File: config.mk
export PLATFORM = asap7
export DESIGN_NAME = ahb_slave_if_gen2
export DESIGN_NICKNAME = d
export VERILOG_FILES = /design/src/rtl/bridge_pkg.sv /design/src/rtl/ahb_pipe_stage.sv /design/src/rtl/ahb_slave_if_gen2.sv
export SDC_FILE = /design/constraint.sdc
export NUM_CORES = 1
export LEC_CHECK = 0
export ABC_AREA = 1
export BUFFER_PORTS_ARGS = -buffer_cell BUFx2_ASAP7_75t_R
export CORE_AREA = 1 1 13.8 14
export CORNER = WC
export CTS_CLUSTER_DIAMETER = 30
export DETAILED_ROUTE_END_ITERATION = 8
export DIE_AREA = 0 0 14.8 15
export PLACE_DENSITY = 0.95
export SETUP_SLACK_MARGIN = 40.0
export SYNTH_ARGS = -nofsm -noshare
export SYNTH_HDL_FRONTEND = slang
export SYNTH_SLANG_ARGS = --single-unit
File: constraint.sdc
# times in ps, capacitances in fF
create_clock -name Hclk -period 350 [get_ports Hclk]
set_input_delay 52.5 -clock Hclk [delete_from_list [all_inputs] [get_ports Hclk]]
set_output_delay 52.5 -clock Hclk [all_outputs]
set_load 5 [all_outputs]
File: src/rtl/bridge_pkg.sv
// Shared constants, types and helpers for the AHB-to-APB bridge.
// Used by the AHB slave front end and its pipeline stages.
package bridge_pkg;

  localparam logic [1:0] HTRANS_IDLE   = 2'b00;
  localparam logic [1:0] HTRANS_BUSY   = 2'b01;
  localparam logic [1:0] HTRANS_NONSEQ = 2'b10;
  localparam logic [1:0] HTRANS_SEQ    = 2'b11;

  localparam logic [1:0] HRESP_OKAY  = 2'b00;
  localparam logic [1:0] HRESP_ERROR = 2'b01;

  typedef enum logic [1:0] {
    IDLE = 2'd0,
    ERR1 = 2'd1,
    ERR2 = 2'd2
  } err_state_t;

  function automatic logic [31:0] region_idx(
    input logic [63:0] addr,
    input logic [63:0] base,
    input int unsigned lg
  );
    return 32'((addr - base) >> lg);
  endfunction

endpackage

File: src/rtl/ahb_pipe_stage.sv
// One enable-gated register of the address/data/direction chain.
// Holds its contents whenever the enable is low.
module ahb_pipe_stage #(
  parameter int W = 65
) (
  input  logic         i_clk,
  input  logic         i_rst,
  input  logic         i_en,
  input  logic [W-1:0] i_d,
  output logic [W-1:0] o_q
);

  logic [W-1:0] r_q;

  always_ff @(posedge i_clk) begin
    if (i_rst)
      r_q <= '0;
    else if (i_en)
      r_q <= i_d;
  end

  assign o_q = r_q;

endmodule

File: src/rtl/ahb_slave_if_gen2.sv
// AHB slave front end: region decode, alignment check, stall-aware
// pipeline and the two-cycle AHB ERROR response.
module ahb_slave_if_gen2
  import bridge_pkg::*;
#(
  parameter int                ADDR_W     = 32,
  parameter int                DATA_W     = 32,
  parameter int                NSEL       = 3,
  parameter logic [ADDR_W-1:0] BASE       = 32'h8000_0000,
  parameter int                RGN_LOG2   = 26,
  parameter int                PIPE_DEPTH = 2
) (
  input  logic              Hclk,
  input  logic              Hreset,
  input  logic              Hwrite,
  input  logic              Hreadyin,
  input  logic [1:0]        Htrans,
  input  logic [2:0]        Hsize,
  input  logic [ADDR_W-1:0] Haddr,
  input  logic [DATA_W-1:0] Hwdata,
  input  logic [DATA_W-1:0] Prdata,
  input  logic              Pslverr_in,
  output logic              valid,
  output logic [NSEL-1:0]   tempselx,
  output logic [ADDR_W-1:0] Haddr1,
  output logic [ADDR_W-1:0] HaddrN,
  output logic [DATA_W-1:0] Hwdata1,
  output logic [DATA_W-1:0] HwdataN,
  output logic              Hwritereg,
  output logic [DATA_W-1:0] Hrdata,
  output logic [1:0]        Hresp,
  output logic              Hreadyout
);

  localparam int          W        = DATA_W + ADDR_W + 1;
  localparam logic [63:0] SPAN     = 64'(NSEL) << RGN_LOG2;
  localparam logic [63:0] LIMIT    = 64'(BASE) + SPAN;
  localparam logic [2:0]  MAX_SIZE = (DATA_W == 64) ? 3'd3 : 3'd2;

  if (LIMIT > (64'd1 << ADDR_W)) begin : g_bad_map
    $error("region map exceeds address space");
  end
  if (DATA_W != 32 && DATA_W != 64) begin : g_bad_dw
    $error("DATA_W must be 32 or 64");
  end
  if (PIPE_DEPTH < 1) begin : g_bad_depth
    $error("PIPE_DEPTH must be at least 1");
  end

  logic [63:0]       w_addr64;
  logic [31:0]       w_idx;
  logic [ADDR_W-1:0] w_mask;
  logic              w_mapped;
  logic              w_aligned;
  logic              w_active;
  logic              w_bad;
  logic [NSEL-1:0]   w_sel;

  assign w_addr64  = 64'(Haddr);
  assign w_mapped  = (w_addr64 >= 64'(BASE)) && (w_addr64 < LIMIT);
  assign w_idx     = region_idx(w_addr64, 64'(BASE), RGN_LOG2);
  assign w_mask    = ~({ADDR_W{1'b1}} << Hsize);
  assign w_aligned = (Hsize <= MAX_SIZE) && ((Haddr & w_mask) == '0);
  assign w_active  = Hreadyin &&
                     (Htrans == HTRANS_NONSEQ || Htrans == HTRANS_SEQ);
  assign w_bad     = w_active && !(w_mapped && w_aligned);

  always_comb begin
    w_sel = '0;
    for (int i = 0; i < NSEL; i++)
      if (!Hreset && w_mapped && w_idx == 32'(i))
        w_sel[i] = 1'b1;
  end

  assign tempselx = w_sel;

  err_state_t r_state;
  err_state_t w_next;

  always_ff @(posedge Hclk) begin
    if (Hreset)
      r_state <= IDLE;
    else
      r_state <= w_next;
  end

  // Errors raised while already responding are dropped, not queued
  always_comb begin
    w_next = r_state;
    case (r_state)
      IDLE:    if (w_bad || Pslverr_in) w_next = ERR1;
      ERR1:    w_next = ERR2;
      ERR2:    w_next = IDLE;
      default: w_next = IDLE;
    endcase
  end

  always_comb begin
    Hresp     = HRESP_OKAY;
    Hreadyout = 1'b1;
    case (r_state)
      ERR1: begin
        Hresp     = HRESP_ERROR;
        Hreadyout = 1'b0;
      end
      ERR2: Hresp = HRESP_ERROR;
      default: ;
    endcase
  end

  assign valid = !Hreset && w_active && w_mapped && w_aligned &&
                 (r_state == IDLE);

  logic [PIPE_DEPTH:0][W-1:0] w_chain;

  assign w_chain[0] = {Hwrite, Haddr, Hwdata};

  for (genvar k = 1; k <= PIPE_DEPTH; k++) begin : g_pipe
    ahb_pipe_stage #(.W(W)) u_stage (
      .i_clk (Hclk),
      .i_rst (Hreset),
      .i_en  (Hreadyin),
      .i_d   (w_chain[k-1]),
      .o_q   (w_chain[k])
    );
  end

  assign Haddr1    = w_chain[1][DATA_W +: ADDR_W];
  assign Hwdata1   = w_chain[1][DATA_W-1:0];
  assign HaddrN    = w_chain[PIPE_DEPTH][DATA_W +: ADDR_W];
  assign HwdataN   = w_chain[PIPE_DEPTH][DATA_W-1:0];
  assign Hwritereg = w_chain[PIPE_DEPTH][W-1];
  assign Hrdata    = Prdata;

endmodule

# After elaboration in Yosys (flattened, before gate mapping)
# Index checks and enable logic that the tools add are counted.
totals:
  register_bits: 132
  out_inout_bits: 168
  elab_cells: 45
op_classes:
  muxes: 7
  n_lt_le_gt_ge: 3
  n_eq_ne: 7
  shift: 1
  bitwise_logic: 2
  add_sub_neg: 1
  n_reduce_logical: 21
op_table:
  columns: ["op", "count"]
  rows:
  - ["$logic_not 32->1", 2]
  - ["$sub 32x32->33 const B", 1]
  - ["$and 32x32->32", 1]
  - ["$eq 32x1->1 const B", 1]
  - ["$eq 32x2->1 const B", 1]
  - ["$ge 32x32->1 const B", 1]
  - ["$lt 32x32->1 const B", 1]
  - ["$not 32->32", 1]
  - ["$shl 32x3->32 const A", 1]
  - ["$logic_and 1x1->1", 13]
  - ["$eq 2x2->1 const B", 3]
  - ["$mux 1", 5]
  - ["$pmux 2 s2", 1]
  - ["$le 3x2->1 const B", 1]
  - ["$eq 2x1->1 const B", 1]
  - ["$logic_not 1->1", 2]
  - ["$logic_not 2->1", 1]
  - ["$logic_or 1x1->1", 2]
  - ["$mux 2", 1]
  - ["$ne 2x2->1 const B", 1]
  - ["$reduce_or 2->1", 1]

# Depth between registers and ports, before layout
# Gate-level depths: netlist of run 1.
logic_depth:
  word_depth: 11
  ltp_mapped: 6
  depth_no_buf: 5

# Modules after synthesis
# Synthesis of run 1 repeated with hierarchy kept, for this count alone.
hier_totals:
  hier_cells: 759
  area_unflattened_um2: 93.735
by_module_without_submodules:
  columns: ["module", "instances", "area_each_um2", "cells_each"]
  rows:
  - ["ahb_pipe_stage", 2, 43.857, 347]
  - ["ahb_slave_if_gen2", 1, 6.022, 65]

# Worst setup path before layout of run 1
# No wires, ideal clock.
synth_timing:
  kind: "input to output"
  from: "in Hreset"
  to: "out tempselx[1]"
  t_arrival_ps: 228.1
  setup_slack_ps: 69.4
  cell_stages: 5
  cell_sequence: "BUFx12f > INVx8 > BUFx12f > BUFx12f > AND4x1"
synth_between:
  elab_chain_cells: 4
synth_lines:
  columns: ["item", "line_no", "text"]
  rows:
  - ["start, declared", "ahb_slave_if_gen2.sv:14", "input logic Hreset,"]
  - ["$logic_not 1->1", "ahb_slave_if_gen2.sv:71", "if (!Hreset && w_mapped && w_idx == 32'(i))"]
  - ["$logic_and 1x1->1 (2 in series)", "ahb_slave_if_gen2.sv:71", null]
  - ["$mux 1", "ahb_slave_if_gen2.sv:71", null]
  - ["end, declared", "ahb_slave_if_gen2.sv:24", "output logic [NSEL-1:0] tempselx,"]
# Every way passes these cells.

# Worst setup path after layout of run 1
layout_timing:
  from: "reg r_state[1]"
  to: "out valid"
layout_between:
  elab_chain_cells: 2
layout_lines:
  columns: ["item", "line_no", "text"]
  rows:
  - ["start, declared", "ahb_slave_if_gen2.sv:77", "err_state_t r_state;"]
  - ["start signal, assigned", "ahb_slave_if_gen2.sv:84", "r_state <= w_next;"]
  - ["$logic_not 2->1", "ahb_slave_if_gen2.sv:112", "(r_state == IDLE);"]
  - ["$logic_and 1x1->1", "ahb_slave_if_gen2.sv:111", "assign valid = !Hreset && w_active && w_mapped && w_aligned &&"]
  - ["end, declared", "ahb_slave_if_gen2.sv:23", "output logic valid,"]
# Every way passes these cells.

==> results_dict.tcl, run 1 <==
set metrics [dict create \
    outcome "finished with violations" \
    violations "setup timing" \
    combPwrFrac_pct 24.8 \
    synth-seq-area-share_pct 44.7 \
    internal_power_uw 779 \
    maxCapViolations 0 \
    die-area_sq_um 222 \
    tightest_slew_ps 163 \
    post_dp_cell_area_sq_um 93.2 \
    wl_per_cell_um 2.06 \
    endpoint_kind_of_the_worst_setup_timing_path "primary output" \
    setup_viol 3 \
    worstSetupPathType "reg2out" \
    routabilityCongestion 0.570 \
    detailed_place_hpwl_mm 1.23 \
    reg2reg_to "r_state[0]" \
    startpoint_type "register" \
    clkSlewWorstSetupHoldPaths_ps 20 \
    netlist-cell-type-count 22 \
    drtAntennaViolNets 0 \
    m4_wirelength_um 290 \
    antenna_cells_inserted 0 \
    max_slew_margin_pct 49.1 \
    worst-endpoint-arrival_ps 336 \
    worst_path_largest_cell_delay_ps 84 \
    cellLeakagePower_nw 1920 \
    achievable-frequency_ghz 2.57 \
    post-route-drc-count 0 \
    clkLatencyLatePin_ps 121 \
    worstPathMaxFanout 2 \
    ctsHtreeMaxLevel 4 \
    cts_root_buf "BUFx4" \
    grt_overflow_total 0 \
    reg2reg_slack_ps 78 \
    post-route-cell-area_sq_um 127 \
    initialDrtViolationCount 213 \
    critical-path-top-delay-family "simple AND/OR/NAND/NOR gates" \
    seqPwrFrac_pct 36.6 \
    share_clk_of_total_power_pct 38.6 \
    row_count 47 \
    synth.largest_area_cell "DFFHQNx1" \
    post_route_cells_drive_above_1_share_pct 78.4 \
    timing.final.ws_setup_ps -38.6 \
    tns_ps -84.9 \
    synthToLayoutAreaGrowth_pct 48.0 \
    clock_tree_from_tritoncts "built" \
    vias 7608 \
    power_switching_share_pct 26.0 \
    number_of_global_route_vias_before_repair 7161 \
    synth.avg_cell_area_sq_um 0.124 \
    report.final.slew_viol_count 0 \
    fp.dieH_um 15 \
    cpMaxStageDelayCell "DFFHQNx1" \
    cellPowerDensity_nw_per_um2 8290 \
    cts_made_buffers 17 \
    ys_warn_count 1 \
    hold_depth 3 \
    drt-total-wl_mm 2.50 \
    floorplan.die.width_um 14.8 \
    grt_pass1_wl_mm 3.62 \
    critical_path.cell_chain "NAND2x1 > NOR3x1 > AND2x2 > BUFx6f" \
    finalCriticalPeriod_ps 389 \
    min-delay-path-class "in2reg" \
    largest_clock_skew_in_the_final_design_ps 8.70 \
    worst_hold_slack_ps 5.27 \
    endpoints_failing_hold 0 \
    synth.net_count 799 \
    io_pins 274 \
    rr_startpoint "r_state[0]" \
    power.net_switching_uw 275 \
    gr-usage-all-layers_pct 12.9 \
    timing.reg2reg.worst_path_depth 6 \
    cts.path.max_buffers 2 \
    worstHoldEndpoint "r_state[1]" \
    worst_ep_required_time_ps 298 \
    critical_path.n_buffers_inverters 1 \
    worst_supply_voltage_drop_on_vdd_mv 4.16 \
    firstDrtPassIters 4 \
    m3WireLength_mm 1.32 \
    tritoncts_num_sinks 132 \
    port_buffers 207 \
    finalCritPeriodShare_pct 111 \
    synth_largest_type_area_fraction_pct 44.7 \
    post_synth_inst_count 693 \
    yosys_register_bits 132 \
    yosys-top-cells-area "DFFHQNx1 45%, OA21x2 30%, BUFx2 11%" \
    grt_setup_unrepaired "yes" \
    hold_path_startpoint "Hreset" \
    core_region_area_sq_um 162 \
    grt_start_max_net_pins 68 \
    routedLengthm2_um 767 \
    fin_nets 1212 \
    avgViaCountPerCell 6.27 \
    post_synth_instance_area_sq_um 86.1 \
    effective_utilization_at_floorplan_pct 53.2 \
]
[what timing repair did]
item / in CTS / in global routing
setup buffers: 112 / 69
resized for setup: 257 / 21
pin swaps: 3 / 3
hold endpoints to repair: 68 / 3
cloned: 0 / 0
endpoints found under the setup margin: 132 / 132
hold buffers: 130 / 3
[layer usage]
metal | GRT usage [%] | share of wire (%) | vias up
M7 | 0 | 0 | -
M6 | 0.237 | 0.080 | 2
M5 | 4.05 | 4.7 | 20
M4 | 5.91 | 12 | 187
M3 | 28.6 | 53 | 570
M2 | 23.9 | 31 | 3920
M1 | - | - | 2909
[layout make-up]
class,count,area (sq um)
timing repair buffer,535,44.5
multi-input combinational,283,28.9
inverter,136,6.81
tap,94,2.74
clock inverter,2,0.175
fill,560,34.2
clock buffer,30,5.79
tie,1,0.0437
sequential,132,38.5
[per-stage QoR]
stage,instances,setup slack (ps),total power [mW],utilization (%)
global placement,867,36.5,0.573,57.6
global route,1213,-54.2,1.08,78.8
finish,1213,-38.6,1.06,78.8
detailed placement,867,34.0,0.575,57.6
floorplan,693,69.4,0.559,-
CTS,1141,-53.2,1.03,75.2
[sequential cells by signal, indices dropped and copies added, names as in the netlist]
name	count
r_state	2
g_pipe.u_stage.o_q	130
[cells by family (layout without fill, tap and decap cells)]
logic type      Yosys count  count (layout)  share of synthesized area (%)
simple gates             19              19                           2.13
xor+xnor                  1               1                          0.186
flops                   132             132                           44.7
buf+inv                 277             703                           21.7
compound gates          263             263                           31.3
other cells               1               1                         0.0508
[worst max-delay path by stage]
| stage | endpoint | slack [ps] | startpoint | depth (start not counted) |
|---|---|---|---|---|
| after CTS | valid | -53 | r_state[0] | 4 |
| after floorplan | tempselx[1] | 69 | Hreset | 5 |
| final | valid | -39 | r_state[1] | 4 |
| after global routing | valid | -54 | r_state[1] | 4 |
| after global placement | valid | 37 | Haddr[31] | 7 |
| after detailed placement | g_pipe[1].u_stage.o_q[55] | 34 | Hreset | 5 |
[worst min-delay path, cell delays in order]
cell,delay (ps)
BUFx2,37
BUFx2,39
NOR2x1,15
[synthesized netlist by cell type (all sizes together)]
cell,instances
AO21,1
OR3,1
OA211,1
NAND3,1
BUF,141
OA21,256
AOI21,4
TIELO,1
AND3,1
NOR2,6
NOR3,1
AND4,2
DFFHQN,132
XOR2,1
NAND2,5
AND2,2
OAI21,1
INV,136
[cells in the final DEF, fill, tap and decap left out, drive strengths merged]
master and n:
XOR2 1, OA211 1, AND3 1, DFFHQN 132, AND2 2, TIELO 1
INV 138, NOR3 1, AO21 1, AND4 2, BUF 565, AOI21 4
NOR2 6, OR3 1, OAI21 1, NAND2 5, OA21 256, NAND3 1
[power by group through the flow]
| stage | clock (mW) | sequential (mW) | combinational (mW) |
|---|---|---|---|
| floorplan | 0 | 0.394 | 0.165 |
| global placement | 0 | 0.394 | 0.178 |
| detailed placement | 0 | 0.395 | 0.180 |
| CTS | 0.406 | 0.386 | 0.239 |
| global route | 0.420 | 0.388 | 0.269 |
| finish | 0.408 | 0.387 | 0.262 |
(Power assumes the default switching activity.)
==> run 2: changes to the inputs <==
Settings changed: CORE_AREA 1 1 13.8 14 to 1 1 14.2 14.4, DIE_AREA 0 0 14.8 15 to 0 0 15.2 15.4, SYNTH_HIERARCHICAL set to 1, SYNTH_MINIMUM_KEEP_SIZE set to 0.
==> run 2 against run 1 <==
  * Via count up 8.8%
  * Sequential share of layout area down 3.4 points
  * Sequential cell count unchanged
  * Hold slack worse by 1.4 ps
  * Synthesized cell count up 9.5%
  * Power down 6.7%
  * Final area up 12%
  * The run still ends with setup timing unresolved
==> results_dict.tcl, run 2 <==
set metrics [dict create \
    asr_flop_ratio_synth_pct 0 \
    worstPathMaxFanout 2 \
    post-route-drc-count 0 \
    cts_made_buffers 17 \
    cts.path.max_buffers 2 \
    reg2reg_slack_ps 100 \
    grt_start_max_net_pins 59 \
    worst_ep_required_time_ps 298 \
    detailed_place_hpwl_mm 1.35 \
    worst_supply_voltage_drop_on_vdd_mv 3.33 \
    tritoncts_num_sinks 132 \
    clkLatencyLatePin_ps 122 \
    critical-path-top-delay-family "simple AND/OR/NAND/NOR gates" \
    hold_depth 4 \
    maxCapViolations 0 \
    layout_commonest_cell "BUFx2" \
    worst-endpoint-arrival_ps 336 \
    io_pins 274 \
    yosys-top-cells-area "DFFHQNx1 41%, NAND2x1 25%, AOI21x1 16%" \
    post_placement_worst_setup_slack_ps 51.5 \
    post_dp_cell_area_sq_um 105 \
    antenna_cells_inserted 0 \
    largest_clock_skew_in_the_final_design_ps 8.47 \
    grt_overflow_total 0 \
    violations "setup timing" \
    fp.dieH_um 15.4 \
    grt_setup_unrepaired "yes" \
    number_of_global_route_vias_before_repair 7962 \
    report.final.slew_viol_count 0 \
    synth.most_common_cell "NAND2x1" \
    core_region_area_sq_um 174 \
    timing.final.ws_setup_ps -38.9 \
    vias 8279 \
    worst_hold_slack_ps 3.86 \
    clkSlewWorstSetupHoldPaths_ps 24 \
    netlist-cell-type-count 22 \
    cellPowerDensity_nw_per_um2 6870 \
    ys_dominant_reg_cell "DFFHQNx1" \
    post_route_cells_drive_above_1_share_pct 53.2 \
    outcome "finished with violations" \
    synth.net_count 865 \
    cts_root_buf "BUFx4" \
    avgViaCountPerCell 6.00 \
    synth-seq-area-share_pct 41.1 \
    timing.reg2reg.worst_path_depth 5 \
    cellLeakagePower_nw 2210 \
    total_power_uw 985 \
    firstDrtPassIters 4 \
    ys_warn_count 34 \
    achievable-frequency_ghz 2.57 \
    largest_register_ff_count 130 \
    max_slew_margin_pct 22.8 \
    post_synth_instance_area_sq_um 93.7 \
    row_count 49 \
    drt-total-wl_mm 2.72 \
    synth.avg_cell_area_sq_um 0.123 \
    worstHoldEndpoint "g_pipe[1].u_stage/o_q[59]" \
    effective_utilization_at_floorplan_pct 54.0 \
    reg2reg_to "r_state[0]" \
    grt_pass1_wl_mm 3.93 \
    fin_nets 1374 \
    endpoints_failing_hold 0 \
    port_buffers 207 \
    cpMaxStageDelayCell "DFFHQNx1" \
    synth_largest_type_area_fraction_pct 41.1 \
    setup_viol 3 \
    gr-usage-all-layers_pct 13.3 \
    clock_tree_from_tritoncts "built" \
    routabilityCongestion 0.578 \
    rr_startpoint "r_state[0]" \
    hold_path_startpoint "Haddr[27]" \
    tightest_slew_ps 247 \
    floorplan.die.width_um 15.2 \
    ctsHtreeMaxLevel 4 \
    min-delay-path-class "in2reg" \
    critical_path.cell_chain "NAND2x1 > NOR2x1 > AND2x2 > BUFx6f" \
    top_library_cells_by_usage_in_the_layout_fill_and_taps_aside "417 x BUFx2, 264 x NAND2x1, 132 x DFFHQNx1, 131 x AOI21x1, 83 x BUFx6f" \
    post-route-cell-area_sq_um 143 \
    startpoint_type "register" \
    wl_per_cell_um 1.97 \
    synth.top_cells.by_count "264 x NAND2x1, 135 x INVx1, 132 x DFFHQNx1, 131 x AOI21x1, 39 x BUFx2" \
    drtAntennaViolNets 0 \
    finalCritPeriodShare_pct 111 \
    worstSetupPathType "reg2out" \
    endpoint_kind_of_the_worst_setup_timing_path "primary output" \
    finalCriticalPeriod_ps 389 \
    initialDrtViolationCount 97 \
    worst_path_largest_cell_delay_ps 87 \
    synthToLayoutAreaGrowth_pct 53.0 \
    synth.largest_area_cell "DFFHQNx1" \
    critical_path.n_buffers_inverters 1 \
    final_core_util_pct 82.6 \
    yosys_register_bits 132 \
    die-area_sq_um 234 \
    post_synth_inst_count 759 \
]
==> run 2: how the worst max path moves through the flow <==
| stage | startpoint | to | slack, ps | cells after the start |
|---|---|---|---|---|
| after floorplan | r_state[1] | valid | 97 | 3 |
| after global placement | Haddr[0] | valid | 54 | 6 |
| final | r_state[1] | valid | -39 | 4 |
| after detailed placement | Haddr[0] | valid | 51 | 6 |
| after CTS | r_state[0] | valid | -38 | 4 |
| after global routing | r_state[1] | valid | -54 | 4 |
==> run 2: metal layers <==
layer	up-vias	GRT usage, %	wire, um
M1	3230	-	-
M2	4309	23.3	796
M3	521	30.4	1510
M4	201	4.33	245
M5	16	6.10	172
M6	2	0.193	1
M7	-	0	0
==> run 2: cells by family after synthesis <==
group / after synthesis / share of synthesized area (%)
AO/OA/AOI/OAI: 133 / 16.6
XOR/XNOR: 1 / 0.171
buffers and inverters: 214 / 15.6
flip-flops: 132 / 41.1
other: 1 / 0.0467
AND/OR/NAND/NOR: 278 / 26.6
==> run 2: stage by stage <==
stage	std cells	TNS (ps)
after floorplan	759	0
after global placement	1006	0
after detailed placement	1006	0
after CTS	1302	-98.5
after global routing	1379	-135
final	1379	-90.1
==> run 2: what timing repair did <==
| action | in CTS | in global routing |
|---|---|---|
| gates resized for setup | 344 | 14 |
| endpoints found under the hold margin | 71 | 0 |
| endpoints found under the setup margin | 132 | 132 |
| setup buffers | 124 | 77 |
| hold buffers | 140 | 0 |
| pin swaps | 5 | 2 |
==> run 2: worst reg2reg max path: cells and delay by family (launching register included) <==
kind,cells,stage delay [ps]
AND/OR/NAND/NOR,3,88
flip-flops,1,87
buffers and inverters,2,61
==> run 2: final cells by class <==
class | instances | area, sq um
multi-input cells | 412 | 40.6
inverters | 139 | 7.28
tie cells | 1 | 0.0437
well taps | 98 | 2.86
clock inverters | 8 | 0.685
flip-flops and latches | 132 | 38.5
repair buffers | 565 | 48.4
fillers | 595 | 30.2
clock buffers | 24 | 5.06
==> run 2: report_power, final <==
| part | total, mW | switching, mW | internal, mW | leakage (nW) |
|---|---|---|---|---|
| combinational | 0.211 | 0.116 | 0.0940 | 1740 |
| sequential | 0.378 | 0.00720 | 0.370 | 352 |
| clock | 0.396 | 0.150 | 0.246 | 116 |
| total | 0.985 | 0.273 | 0.710 | 2210 |
==> run 3: changes to the inputs <==
==> constraint.sdc (replaced) <==
# times in ps, capacitances in fF
create_clock -name Hclk -period 350 [get_ports Hclk]
set_input_delay 0 -clock Hclk [delete_from_list [all_inputs] [get_ports Hclk]]
set_output_delay 0 -clock Hclk [all_outputs]
set_load 5 [all_outputs]
==> run 3 against run 2 <==
  * The run now ends clean
  * Clock skew fell by 0.54 ps
  * Critical endpoint unchanged
  * Sequential cell count is the same
  * Sequential power is essentially flat
==> results_dict.tcl, run 3 (synthesis gave the netlist of run 2 again) <==
set metrics [dict create \
    outcome "finished clean" \
    post_dp_cell_area_sq_um 105 \
    drt-total-wl_mm 2.45 \
    worstPathMaxFanout 2 \
    grt_pass1_wl_mm 3.56 \
    largest_register_ff_count 130 \
    combPwrFrac_pct 19.4 \
    gr-usage-all-layers_pct 11.8 \
    clkLatencyLatePin_ps 122 \
    launch_point_of_the_critical_path "r_state[1]" \
    floorplan.die.width_um 15.2 \
    grt_start_max_net_pins 54 \
    routedLengthm2_um 752 \
    post_route_cells_drive_above_1_share_pct 44.6 \
    power.net_switching_uw 256 \
    grt_setup_unrepaired "yes" \
    largest_clock_skew_in_the_final_design_ps 7.93 \
    endpoints_failing_hold 0 \
    power_switching_share_pct 26.5 \
    number_of_global_route_vias_before_repair 7450 \
    setup_viol 0 \
    antenna_cells_inserted 0 \
    cts.path.max_buffers 2 \
    ctsHtreeMaxLevel 4 \
    firstDrtPassIters 3 \
    top_library_cells_by_usage_in_the_layout_fill_and_taps_aside "483 x BUFx2, 264 x NAND2x1, 134 x INVx1, 132 x DFFHQNx1, 131 x AOI21x1" \
    wl_per_cell_um 1.86 \
    report.final.slew_viol_count 0 \
    inst_count_dp 1002 \
    routabilityCongestion 0.567 \
    grt_overflow_total 0 \
    worst_ep_required_time_ps 350 \
    tns_ps 0 \
    detailed_place_hpwl_mm 1.36 \
    m3WireLength_mm 1.32 \
    worst-endpoint-arrival_ps 340 \
    vias 7857 \
    reg2reg_slack_ps 64 \
    finalCritPeriodShare_pct 97.2 \
    maxCapViolations 0 \
    tightest_slew_ps 232 \
    fin_nets 1308 \
    seqPwrFrac_pct 38.9 \
    achievable-frequency_ghz 2.94 \
    cellPowerDensity_nw_per_um2 7340 \
    cellLeakagePower_nw 1670 \
    worst_hold_slack_ps 0.102 \
    core_region_area_sq_um 174 \
    die-area_sq_um 234 \
    finalNonFillerCells 1312 \
    endpoint_kind_of_the_worst_setup_timing_path "primary output" \
    post-route-cell-area_sq_um 131 \
    share_clk_of_total_power_pct 41.7 \
    min-delay-path-class "in2out" \
    fp.dieH_um 15.4 \
    clkSlewWorstSetupHoldPaths_ps 22 \
    layout_commonest_cell "BUFx2" \
    m4_wirelength_um 221 \
    internal_power_uw 708 \
    clock_tree_from_tritoncts "built" \
    cts_made_buffers 17 \
    worst_supply_voltage_drop_on_vdd_mv 3.86 \
    startpoint_type "register" \
    cts_root_buf "BUFx4" \
    port_buffers 207 \
    fillerInstances 658 \
    worstSetupPathType "reg2out" \
    finalCriticalPeriod_ps 340 \
    effective_utilization_at_floorplan_pct 54.0 \
    synthToLayoutAreaGrowth_pct 40.2 \
    tritoncts_num_sinks 132 \
    io_pins 274 \
    rr_startpoint "r_state[1]" \
    hold_path_startpoint "Prdata[30]" \
    post-route-drc-count 0 \
    initialDrtViolationCount 157 \
    drtAntennaViolNets 0 \
    avgViaCountPerCell 5.99 \
    row_count 49 \
    max_slew_margin_pct 27.5 \
]
## run 3: changes by cell type in the layout (fill, tap and decap cells not counted), moves of 3 or more
cell	delta
INVx2	-73
BUFx10	+5
BUFx6f	-74
INVx3	-3
BUFx2	+66
INVx1	+73
BUFx3	-58
## run 3: power by group through the flow
| stage | clock network [mW] | logic, mW | registers (mW) |
|---|---|---|---|
| detailed placement | 0 | 0.140 | 0.386 |
| floorplan | 0 | 0.123 | 0.386 |
| CTS | 0.402 | 0.173 | 0.375 |
| global placement | 0 | 0.139 | 0.386 |
| finish | 0.402 | 0.187 | 0.375 |
| global route | 0.415 | 0.194 | 0.376 |
## run 3: area by class of cell
cell class,count,area [sq um],share of cell area (%)
clock buffer,28,5.60,4.26
clock inverter,3,0.248,0.189
inverter,139,6.21,4.73
multi-input combinational,412,40.6,30.9
sequential,132,38.5,29.3
tap,98,2.86,2.17
tie,1,0.0437,0.0333
timing repair buffer,499,37.4,28.5
## run 3: worst max-delay path, cell delays in order, from the launching register on
cell	delay (ps)
DFFHQNx1	89
NAND2x1	38
NOR2x1	27
AND2x2	36
BUFx6f	29
## run 3: worst paths after layout
path	cells past startpoint	endpoint
max	4	valid
min	0	Hrdata[30]
max reg2reg	6	r_state[0]
min reg2reg	3	g_pipe[2].u_stage/o_q[64]
## run 3: per-layer routing
| metal | track usage [%] | part of all wire (%) | vias up |
|---|---|---|---|
| M1 | - | - | 3097 |
| M2 | 21.9 | 31 | 4098 |
| M3 | 25.7 | 54 | 456 |
| M4 | 4.63 | 9.0 | 188 |
| M5 | 4.84 | 6.2 | 16 |
| M6 | 0.193 | 0.041 | 2 |
| M7 | 0 | 0 | - |
## run 3: metrics by stage
step,total power [mW],util (%),setup WS (ps)
floorplan,0.509,-,144
global placement,0.525,60.5,84.2
detailed placement,0.526,60.5,79.8
CTS,0.950,72.9,17.5
global route,0.985,75.7,0.909
finish,0.965,75.7,9.84
## run 3: repair_timing
item,CTS,global route
pin swaps,5,2
endpoints found under the setup margin,3,3
hold buffers,208,66
setup buffers,4,1
hold endpoints to repair,86,37
resized for setup,10,0
